**src/rtl/ntt_bitrev_loader_if.sv**
```systemverilog
// Handshake bundle between the NTT input stager and its neighbours:
// word input on the in_* side and coefficient stream on the out_* side.
interface ntt_bitrev_loader_if;
    logic        in_valid;
    logic        in_ready;
    logic [63:0] data_in;
    logic        out_valid;
    logic        out_ready;
    logic [7:0]  out_coeff;
    logic [2:0]  out_idx;
    logic        out_last;

    modport master (
        output in_valid, data_in, out_ready,
        input  in_ready, out_valid, out_coeff, out_idx, out_last
    );

    modport slave (
        input  in_valid, data_in, out_ready,
        output in_ready, out_valid, out_coeff, out_idx, out_last
    );
endinterface

```
**src/rtl/ntt_bitrev_loader.sv**
```systemverilog
// Ping-pong staging of 8x8-bit coefficient words, stored in bit-reversed lane
// positions and streamed one coefficient (mod Q) per beat to the butterfly stage.
module ntt_bitrev_loader #(
    parameter int unsigned Q      = 17,
    parameter bit          BITREV = 1'b1
) (
    input  logic                 clk,
    input  logic                 rst_n,
    ntt_bitrev_loader_if.slave   bus
);
    localparam int unsigned LANES = 8;
    localparam int unsigned CW    = 8;
    localparam int unsigned IW    = 3;
    localparam int unsigned RW    = 9;

    logic [CW-1:0] bank_q [2][LANES];
    logic [CW-1:0] bank_d [2][LANES];
    logic [1:0]    full_q, full_d;
    logic          wr_bank_q, wr_bank_d;
    logic          rd_bank_q, rd_bank_d;
    logic [IW-1:0] cnt_q, cnt_d;
    logic          accept_c;
    logic          beat_c;
    logic [CW-1:0] cur_c;

    function automatic logic [IW-1:0] bitrev3(input logic [IW-1:0] i);
        return {i[0], i[1], i[2]};
    endfunction

    // Handshake outputs come straight from registered state only.
    assign bus.in_ready  = ~full_q[wr_bank_q];
    assign bus.out_valid = full_q[rd_bank_q];
    assign cur_c         = bank_q[rd_bank_q][cnt_q];
    assign bus.out_coeff = CW'({1'b0, cur_c} % RW'(Q));
    assign bus.out_idx   = cnt_q;
    assign bus.out_last  = full_q[rd_bank_q] && (cnt_q == IW'(LANES - 1));

    assign accept_c = bus.in_valid && !full_q[wr_bank_q];
    assign beat_c   = full_q[rd_bank_q] && bus.out_ready;

    // Write and drain always hit different banks: the write bank is empty when accepting.
    always_comb begin
        bank_d    = bank_q;
        full_d    = full_q;
        wr_bank_d = wr_bank_q;
        rd_bank_d = rd_bank_q;
        cnt_d     = cnt_q;
        if (accept_c) begin
            for (int i = 0; i < int'(LANES); i++) begin
                bank_d[wr_bank_q][BITREV ? bitrev3(IW'(i)) : IW'(i)] = bus.data_in[CW*i +: CW];
            end
            full_d[wr_bank_q] = 1'b1;
            wr_bank_d         = ~wr_bank_q;
        end
        if (beat_c) begin
            if (cnt_q == IW'(LANES - 1)) begin
                cnt_d             = '0;
                full_d[rd_bank_q] = 1'b0;
                rd_bank_d         = ~rd_bank_q;
            end else begin
                cnt_d = cnt_q + IW'(1);
            end
        end
    end

    always_ff @(posedge clk or negedge rst_n) begin
        if (!rst_n) begin
            bank_q    <= '{default: '0};
            full_q    <= '0;
            wr_bank_q <= 1'b0;
            rd_bank_q <= 1'b0;
            cnt_q     <= '0;
        end else begin
            bank_q    <= bank_d;
            full_q    <= full_d;
            wr_bank_q <= wr_bank_d;
            rd_bank_q <= rd_bank_d;
            cnt_q     <= cnt_d;
        end
    end
endmodule

```
**src/flat_wrapper.sv**
```systemverilog
// flat-port wrapper written by rule: the top's interface ports become plain ports
module ntt_bitrev_loader_flat 
#(
    parameter int unsigned Q      = 17,
    parameter bit          BITREV = 1'b1
)
  (clk, rst_n, bus_in_valid, bus_data_in, bus_out_ready, bus_in_ready, bus_out_valid, bus_out_coeff, bus_out_idx, bus_out_last);
  ntt_bitrev_loader_if bus_i ();
  input  logic clk;
  input  logic rst_n;
  input wire logic [$bits(bus_i.in_valid)-1:0] bus_in_valid;
  input wire logic [$bits(bus_i.data_in)-1:0] bus_data_in;
  input wire logic [$bits(bus_i.out_ready)-1:0] bus_out_ready;
  output wire logic [$bits(bus_i.in_ready)-1:0] bus_in_ready;
  output wire logic [$bits(bus_i.out_valid)-1:0] bus_out_valid;
  output wire logic [$bits(bus_i.out_coeff)-1:0] bus_out_coeff;
  output wire logic [$bits(bus_i.out_idx)-1:0] bus_out_idx;
  output wire logic [$bits(bus_i.out_last)-1:0] bus_out_last;
  assign bus_i.in_valid = bus_in_valid;
  assign bus_i.data_in = bus_data_in;
  assign bus_i.out_ready = bus_out_ready;
  assign bus_in_ready = bus_i.in_ready;
  assign bus_out_valid = bus_i.out_valid;
  assign bus_out_coeff = bus_i.out_coeff;
  assign bus_out_idx = bus_i.out_idx;
  assign bus_out_last = bus_i.out_last;
  ntt_bitrev_loader #(.Q(Q), .BITREV(BITREV)) u_core (.clk(clk), .rst_n(rst_n), .bus(bus_i));
endmodule
```
**config.mk**
```make
export PLATFORM = ihp-sg13g2
export DESIGN_NAME = ntt_bitrev_loader_flat
export DESIGN_NICKNAME = d
export VERILOG_FILES = /design/src/rtl/ntt_bitrev_loader_if.sv /design/src/rtl/ntt_bitrev_loader.sv /design/src/flat_wrapper.sv
export SDC_FILE = /design/constraint.sdc
export NUM_CORES = 1
export LEC_CHECK = 0
export ABC_AREA = 0
export BUFFER_PORTS_ARGS = -buffer_cell sg13g2_buf_2
export CORE_ASPECT_RATIO = 0.7
export CORE_MARGIN = 24
export CORE_UTILIZATION = 53
export CTS_CLUSTER_SIZE = 7
export DETAILED_ROUTE_END_ITERATION = 12
export HOLD_SLACK_MARGIN = 0.08
export PLACE_DENSITY = 0.78
export SYNTH_ARGS = -nofsm -noshare
export SYNTH_HDL_FRONTEND = slang
export SYNTH_SLANG_ARGS = --single-unit
```
**constraint.sdc**
```tcl
create_clock -name clk -period 2 [get_ports clk]
set_input_delay 0.1 -clock clk [delete_from_list [all_inputs] [get_ports clk]]
set_output_delay 0.1 -clock clk [all_outputs]
set_load 0.05 [all_outputs]
```
==> results of run 1 <==
worst min-delay path, delay by kind of cell:
| kind | cells | cell delay (ps) |
|---|---|---|
| buffers and inverters | 2 | 410 |
| multiplexers | 1 | 80 |
path summary, 6_finish.rpt:
kind                                               start                        endpoint  slack, ps  cells after the start
setup reg to reg            u_core.wr_bank_q$_DFFE_PN0P_   u_core.bank_q[77]$_DFFE_PN0P_        490                      4
min in group asynchronous                          rst_n  u_core.bank_q[101]$_DFFE_PN0P_        360                      2
max in group asynchronous                          rst_n   u_core.bank_q[27]$_DFFE_PN0P_        960                      5
setup / recovery            u_core.rd_bank_q$_DFFE_PN0P_                bus_out_coeff[2]       -780                     14
hold / removal                           bus_data_in[46]   u_core.bank_q[86]$_DFFE_PN0P_        290                      3
hold reg to reg            u_core.bank_q[30]$_DFFE_PN0P_   u_core.bank_q[30]$_DFFE_PN0P_        310                      1
metrics by stage:
stage,std cells,hold WS [ps],util,area (µm²)
2_1_floorplan,512,197,-,12500
3_3_place_gp,685,296,0.605,13800
3_5_place_dp,685,299,0.605,13800
4_1_cts,815,277,0.730,16600
5_1_grt,823,280,0.735,16800
6_report,823,294,0.735,16800
layer usage:
layer	vias to the layer above	track usage
Metal1	2630	-
Metal2	2516	0.221
Metal3	107	0.133
Metal4	0	0.00206
Metal5	-	0
what timing repair did:
action	in CTS	in global routing
gates cloned	0	0
setup endpoints to repair	5	5
pin swaps	28	9
resized for setup	25	8
hold endpoints to repair	137	0
hold buffers	67	0
setup buffers	7	8
cell families after synthesis:
kind of cell	after synthesis	synth area share
AND/OR/NAND/NOR	92	0.0716
buffers and inverters	53	0.0507
other	1	0.000584
multiplexers	171	0.290
AO/OA/AOI/OAI	48	0.0428
flip-flops	135	0.533
XOR/XNOR	10	0.0117
final cells by class:
type,count,share of cell area
sequential,135,0.395
multi-input combinational,321,0.310
timing repair buffer,297,0.198
clock buffer,50,0.0902
inverter,10,0.00325
clock inverter,7,0.00227
tie,3,0.00130
placed cells by master (no fill, tap or decap), drive strengths merged, types with 10 or more instances in the layout:
cell | netlist | layout
a221oi | 10 | 10
buf | 43 | 280
dfrbpq | 135 | 135
dlygate4sd3 | 0 | 67
inv | 10 | 17
mux2 | 146 | 146
mux4 | 25 | 25
nand2 | 20 | 20
nand3 | 17 | 17
o21ai | 18 | 18
registers in the layout (all words and copies together), names as in the netlist:
register	flops
u_core.bus.out_idx	3
u_core.wr_bank_q	1
u_core.full_q	2
u_core.rd_bank_q	1
u_core.bank_q	128
==> results.toml, run 1 <==
[drt]
wl_um = 26400
drtIter0Drc = 284
wl_metal2_um = 14400
vias_per_cell = 6.38
antenna_left = 0
firstDrtPassIters = 4
route.metal3.wl_um = 11400
dr_wl_metal4_um = 626
vias = 5253
wl_per_cell_um = 32.1
top_layer_used = "Metal4"
drc = 0

[sta]
period_share = 1.39
grt_setup_unrepaired = "yes"
drv_fanout = 1
setup_viol = 5
timing.fmax_mhz = 359
setup_tns_ps = -3780
drv_slew = 0
slew_headroom = 0.718
hold_viol = 0
worst_clock_skew_ps = 6.26
fin_crit_ps = 2780
setup_slack_ps = -782
worstMarginPinSlew_ps = 707

[finish]
drive_gt1_frac = 0.237
nets = 885
n_antenna_cell = 0
syn2layout_area_growth_pct = 34.9
multi_input_area_um2 = 5200
regArea_um2 = 6620
fillCellCount = 847

[setup_path]
worstSetupStartpointType = "register"
path_cells = "buf_16, mux4_1, a22oi_1, nand3_1, buf_2, nor2_2, o21ai_1, nor4_2, buf_2, xnor2_1, a221oi_1, o21ai_1, xnor2_1, buf_8"
crit_type = "register to output port"
cpPeakStageDelay_ps = 250
worstPathArrival_ps = 2680
crit_path_max_fanout = 8
cp.required_ps = 1900
cp_top_family = "compound AO/OA/AOI/OAI gates"
slowest_stage = "dfrbpq_2"
critPathBufInv = 4
end_kind = "output port"

[synthesis]
ys.flop_type = "dfrbpq_1"
yosysWarnings = 1
ys_ff_latch = 135
synth.distinct_cells = 39
yosysMostFrequentCell = "mux2_1"
avgSynthCellArea_um2 = 24.3
yosys-top-cells-area = "dfrbpq_1 (53%), mux2_1 (21%), mux4_1 (7.7%), buf_16 (1.5%), o21ai_1 (1.3%)"
synth_area_um2 = 12400
ys_seq_area_frac = 0.533
postSynthCellCount = 510
synth_common_cells = "mux2_1 (146), dfrbpq_1 (135), mux4_1 (25)"
synth_area_leader_cell = "dfrbpq_1"
netlist.area_leader.share = 0.533

[grt]
grt_usage = 0.0864
grt_pass1_wl_um = 40800
grt_remaining_overflow = 0
antenna_found_initial = 0
grt_max_degree = 17
grt_pass1_vias = 5658

[flow_run]
maxCapViolations = 0

[placement]
place.gp.congestion = 0.515
io_buffers = 78
place_hpwl_um = 18800
place_worst_setup_slack_ps = -315

[clock_network]
cts_root_buffer = "buf_8"
clkLatencyLatePin_ps = 370
numCtsBuffers = 49
cts_tree = "built"
cts.sinks = 135
clk_path_buf_depth = 3
cts.clk_slew.worst_paths_ps = 30
htree_levels = 5

[floorplanning]
dieArea_um2 = 40700
start_util = 0.544
num_rows = 33
die_h_um = 176
io_pins = 82
core_um2 = 22800
n_tap_cell = 0
die_w_um = 231

[min_path]
hold_path.class = "input port to register"

[run_status]
outcome = "finished with violations"
violations = "fanout limit, setup timing"
Power of run 1 is left out: the tool's default activity adds up to more than one toggle a clock period on the data nets, which glitch-free logic cannot reach.
==> run 2, diff against run 1 <==
--- a/config.mk
+++ b/config.mk
@@ -9,11 +9,13 @@
 export BUFFER_PORTS_ARGS = -buffer_cell sg13g2_buf_2
 export CORE_ASPECT_RATIO = 0.7
 export CORE_MARGIN = 24
-export CORE_UTILIZATION = 53
+export CORE_UTILIZATION = 43
+export CTS_CLUSTER_DIAMETER = 50
 export CTS_CLUSTER_SIZE = 7
 export DETAILED_ROUTE_END_ITERATION = 12
 export HOLD_SLACK_MARGIN = 0.08
-export PLACE_DENSITY = 0.78
+export MAX_ROUTING_LAYER = Metal4
+export PLACE_DENSITY = 0.65
 export SYNTH_ARGS = -nofsm -noshare
 export SYNTH_HDL_FRONTEND = slang
 export SYNTH_SLANG_ARGS = --single-unit
==> results.toml, run 2 (synthesized netlist as in run 1, its figures left out) <==
[setup_path]
worstSetupStartpointType = "register"
end_kind = "output port"
crit_type = "register to output port"
cp_top_family = "buffers and inverters"
path_cells = "buf_8, buf_2, mux4_1, a22oi_1, nand3_1, or2_1, buf_1, buf_2, o21ai_1, nor4_2, buf_2, and2_2, a221oi_1, buf_1, nor3_2, xor2_1, buf_8"
crit_path_frequent_cell = "buf_2"
crit_cells = 17
r2r_cells = 8
regToRegStartpoint = "u_core.rd_bank_q$_DFFE_PN0P_"
rr_endpoint = "u_core.rd_bank_q$_DFFE_PN0P_"
crit_path_max_fanout = 5
slowest_stage = "mux4_1"
cp-startpoint = "u_core.rd_bank_q$_DFFE_PN0P_"
cpPeakStageDelay_ps = 240
critPathBufInv = 7
r2r_slack_ps = 600
cp.required_ps = 1900
worstPathArrival_ps = 2530

[sta]
worstMarginPinSlew_ps = 270
setup_slack_ps = -627
fin_crit_ps = 2630
slew_headroom = 0.892
timing.fmax_mhz = 381
fin_hold_ws_ps = 300
period_share = 1.31
worst_clock_skew_ps = 8.08
drv_slew = 0
grt_setup_unrepaired = "yes"
setup_tns_ps = -2900
hold_viol = 0
drv_fanout = 1
setup_viol = 5

[min_path]
min_from = "bus_data_in[3]"
min_delay_path_depth = 3
hold_path.class = "input port to register"
whs_endpoint = "u_core.bank_q[59]$_DFFE_PN0P_"

[floorplanning]
die_h_um = 190
dieArea_um2 = 47800
io_pins = 82
n_tap_cell = 0
core_um2 = 27600
num_rows = 36
start_util = 0.449
die_w_um = 251

[finish]
top_register = "u_core.bank_q"
n_antenna_cell = 0
final_common_cell = "mux2_1"
final_util = 0.611
nets = 914
final_area_um2 = 16900
largest_reg_flops = 128
drive_gt1_frac = 0.227
syn2layout_area_growth_pct = 36.0
layout_common_cells = "mux2_1 (146), buf_1 (140), dfrbpq_1 (131)"

[drt]
route.metal3.wl_um = 11900
vias_per_cell = 6.10
vias = 5189
antenna_left = 0
wl_per_cell_um = 30.7
wl_um = 26100
drc = 0
dr_wl_metal4_um = 754
drtIter0Drc = 272
firstDrtPassIters = 5
wl_metal2_um = 13500

[clock_network]
htree_levels = 5
clkLatencyLatePin_ps = 370
cts.clk_slew.worst_paths_ps = 30
cts_root_buffer = "buf_8"
cts.sinks = 135
numCtsBuffers = 49
cts_tree = "built"
clk_path_buf_depth = 3

[run_status]
violations = "fanout limit, setup timing"
outcome = "finished with violations"

[grt]
grt_remaining_overflow = 0
grt_usage = 0.101
grt_max_degree = 17
grt_pass1_vias = 5748
grt_pass1_wl_um = 40600
antenna_found_initial = 0

[placement]
place_hpwl_um = 19700
io_buffers = 78
post_dp_cell_area_um2 = 13900
place.gp.congestion = 0.604

[flow_run]
maxCapViolations = 0
[run 2: routing by layer]
| layer | global-route usage | share of wire |
|---|---|---|
| Metal5 | - | 0 |
| Metal4 | 0.00227 | 0.029 |
| Metal3 | 0.121 | 0.45 |
| Metal2 | 0.176 | 0.52 |
[run 2: worst min-delay path: cells and delay by family]
| kind | cells | cell delay (ps) |
|---|---|---|
| buf+inv | 2 | 410 |
| mux | 1 | 80 |
[run 2: layout make-up]
type | instances | area (µm²)
clock buffer | 49 | 1500
tie | 3 | 21.8
sequential | 135 | 6620
multi-input combinational | 321 | 5200
fill | 1307 | 10700
timing repair buffer | 326 | 3440
inverter | 10 | 56.2
clock inverter | 7 | 38.1
[run 2: worst max path at each step]
| stage | end | slack [ps] |
|---|---|---|
| after detailed placement | bus_out_coeff[0] | -280 |
| final | bus_out_coeff[3] | -630 |
| after global routing | bus_out_coeff[3] | -840 |
| after floorplan | bus_out_coeff[3] | -250 |
| after global placement | bus_out_coeff[3] | -260 |
| after CTS | bus_out_coeff[2] | -610 |
[run 2: repair_timing]
action	CTS	global route
hold buffers	67	0
endpoints found under the setup margin	5	5
gates resized for setup	26	8
cloned	0	0
endpoints found under the hold margin	135	0
setup buffers	19	9
pin swaps	31	10
[run 2: through the flow]
| stage | setup WS (ps) | cells |
|---|---|---|
| 2_1_floorplan | -250 | 512 |
| 3_3_place_gp | -261 | 704 |
| 3_5_place_dp | -279 | 704 |
| 4_1_cts | -615 | 844 |
| 5_1_grt | -838 | 851 |
| 6_report | -627 | 851 |
Power of run 2 is left out for the same reason.
==> run 3, diff against run 2 <==
--- a/config.mk
+++ b/config.mk
@@ -8,7 +8,6 @@
 export ABC_AREA = 0
 export BUFFER_PORTS_ARGS = -buffer_cell sg13g2_buf_2
 export CORE_ASPECT_RATIO = 0.7
-export CORE_MARGIN = 24
 export CORE_UTILIZATION = 43
 export CTS_CLUSTER_DIAMETER = 50
 export CTS_CLUSTER_SIZE = 7
==> constraint.sdc (replaced) <==
create_clock -name clk -period 2.4 [get_ports clk]
set_input_delay 0.12 -clock clk [delete_from_list [all_inputs] [get_ports clk]]
set_output_delay 0.12 -clock clk [all_outputs]
set_load 0.05 [all_outputs]
==> results.toml, run 3 (synthesized netlist as in run 1, its figures left out) <==
[setup_path]
cpPeakStageDelay_ps = 250
critPathBufInv = 6
crit_type = "register to output port"
path_cells = "buf_8, buf_16, mux2_1, a221oi_1, or2_1, a221oi_1, buf_1, nor2_2, mux2_1, nand3_1, buf_4, xnor2_1, a221oi_1, buf_1, o21ai_1, xnor2_1, buf_8"
r2r_slack_ps = 890
worstSetupStartpointType = "register"
end_kind = "output port"
worstPathArrival_ps = 2570
slowest_stage = "a221oi_1"
crit_path_frequent_cell = "a221oi_1"
cp.required_ps = 2280
cp_top_family = "buffers and inverters"
crit_path_max_fanout = 8

[finish]
nets = 863
syn2layout_area_growth_pct = 33.1
fillCellCount = 1370
drive_gt1_frac = 0.233
final_common_cell = "mux2_1"
final_area_um2 = 16500
layout_common_cells = "mux2_1 (146), dfrbpq_1 (133), buf_2 (98)"
n_antenna_cell = 0
largest_reg_flops = 128
top_register = "u_core.bank_q"

[drt]
antenna_left = 0
firstDrtPassIters = 4
drc = 0
route.metal3.wl_um = 11300
top_layer_used = "Metal4"
wl_per_cell_um = 30.1
vias_per_cell = 6.16
wl_metal2_um = 12500
dr_wl_metal4_um = 246
vias = 4936
drtIter0Drc = 187
wl_um = 24100

[clock_network]
numCtsBuffers = 49
cts_tree = "built"
htree_levels = 5
cts.sinks = 135
cts.clk_slew.worst_paths_ps = 20
clk_path_buf_depth = 3
clkLatencyLatePin_ps = 370
cts_root_buffer = "buf_8"

[floorplanning]
start_util = 0.438
core_um2 = 28300
n_tap_cell = 0
io_pins = 82
die_w_um = 238
num_rows = 37
die_h_um = 177
dieArea_um2 = 42200

[grt]
grt_remaining_overflow = 0
grt_usage = 0.107
grt_pass1_vias = 5598
antenna_found_initial = 0
grt_max_degree = 17
grt_pass1_wl_um = 38400

[run_status]
violations = "fanout limit, setup timing"
outcome = "finished with violations"

[sta]
drv_slew = 0
setup_slack_ps = -287
grt_setup_unrepaired = "yes"
setup_tns_ps = -1320
slew_headroom = 0.842
hold_viol = 0
timing.fmax_mhz = 372
worstMarginPinSlew_ps = 396
drv_fanout = 1
setup_viol = 5
fin_crit_ps = 2690
period_share = 1.12
worst_clock_skew_ps = 5.13

[min_path]
hold_path.class = "register to register"

[placement]
place_hpwl_um = 18000
post_dp_cell_area_um2 = 13400
io_buffers = 78
place.gp.congestion = 0.626

[flow_run]
maxCapViolations = 0
run 3: final cells by class:
class	instances	area, µm²	area share
flip-flops and latches	135	6620	0.400
multi-input cells	321	5180	0.314
tie cells	3	21.8	0.00132
clock inverters	7	38.1	0.00230
repair buffers	275	3100	0.188
clock buffers	50	1510	0.0914
inverters	10	58.1	0.00351
run 3: worst register-to-register path: cells and delay by family (launching register included):
kind,cells,stage delay (ps)
buf+inv,3,610
flops,1,200
simple gates,1,350
mux,1,230
run 3: final timing paths:
kind                                                      from                             end  cells after the start
worst max-delay path              u_core.rd_bank_q$_DFFE_PN0P_                bus_out_coeff[2]                     17
worst min-delay path            u_core.bank_q[122]$_DFFE_PN0P_  u_core.bank_q[122]$_DFFE_PN0P_                      1
worst max register to register    u_core.wr_bank_q$_DFFE_PN0P_   u_core.bank_q[78]$_DFFE_PN0P_                      5
worst min register to register  u_core.bank_q[122]$_DFFE_PN0P_  u_core.bank_q[122]$_DFFE_PN0P_                      1
max in group asynchronous                                rst_n    u_core.wr_bank_q$_DFFE_PN0P_                      5
min in group asynchronous                                rst_n   u_core.bank_q[42]$_DFFE_PN0P_                      2
run 3: per-stage QoR:
step / hold slack, ps / setup slack [ps] / util / std cells
after floorplan: 217 / 22.9 / - / 512
after CTS: 287 / -217 / 0.580 / 792
after global placement: 308 / 11.8 / 0.474 / 642
final: 314 / -287 / 0.584 / 801
after global routing: 293 / -442 / 0.584 / 801
after detailed placement: 310 / -66.1 / 0.474 / 642
run 3: metal layers:
| layer | vias to the layer above | global-route usage |
|---|---|---|
| Metal4 | 0 | 0 |
| Metal3 | 67 | 0.129 |
| Metal2 | 2284 | 0.186 |
| Metal5 | - | - |
| Metal1 | 2585 | - |
run 3: timing repair:
item / in CTS / in global routing
pin swaps: 23 / 16
gates resized for setup: 32 / 8
setup endpoints to repair: 5 / 5
hold buffers: 67 / 0
gates cloned: 0 / 0
setup buffers: 26 / 9
hold endpoints to repair: 135 / 0
Power of run 3 is left out for the same reason.
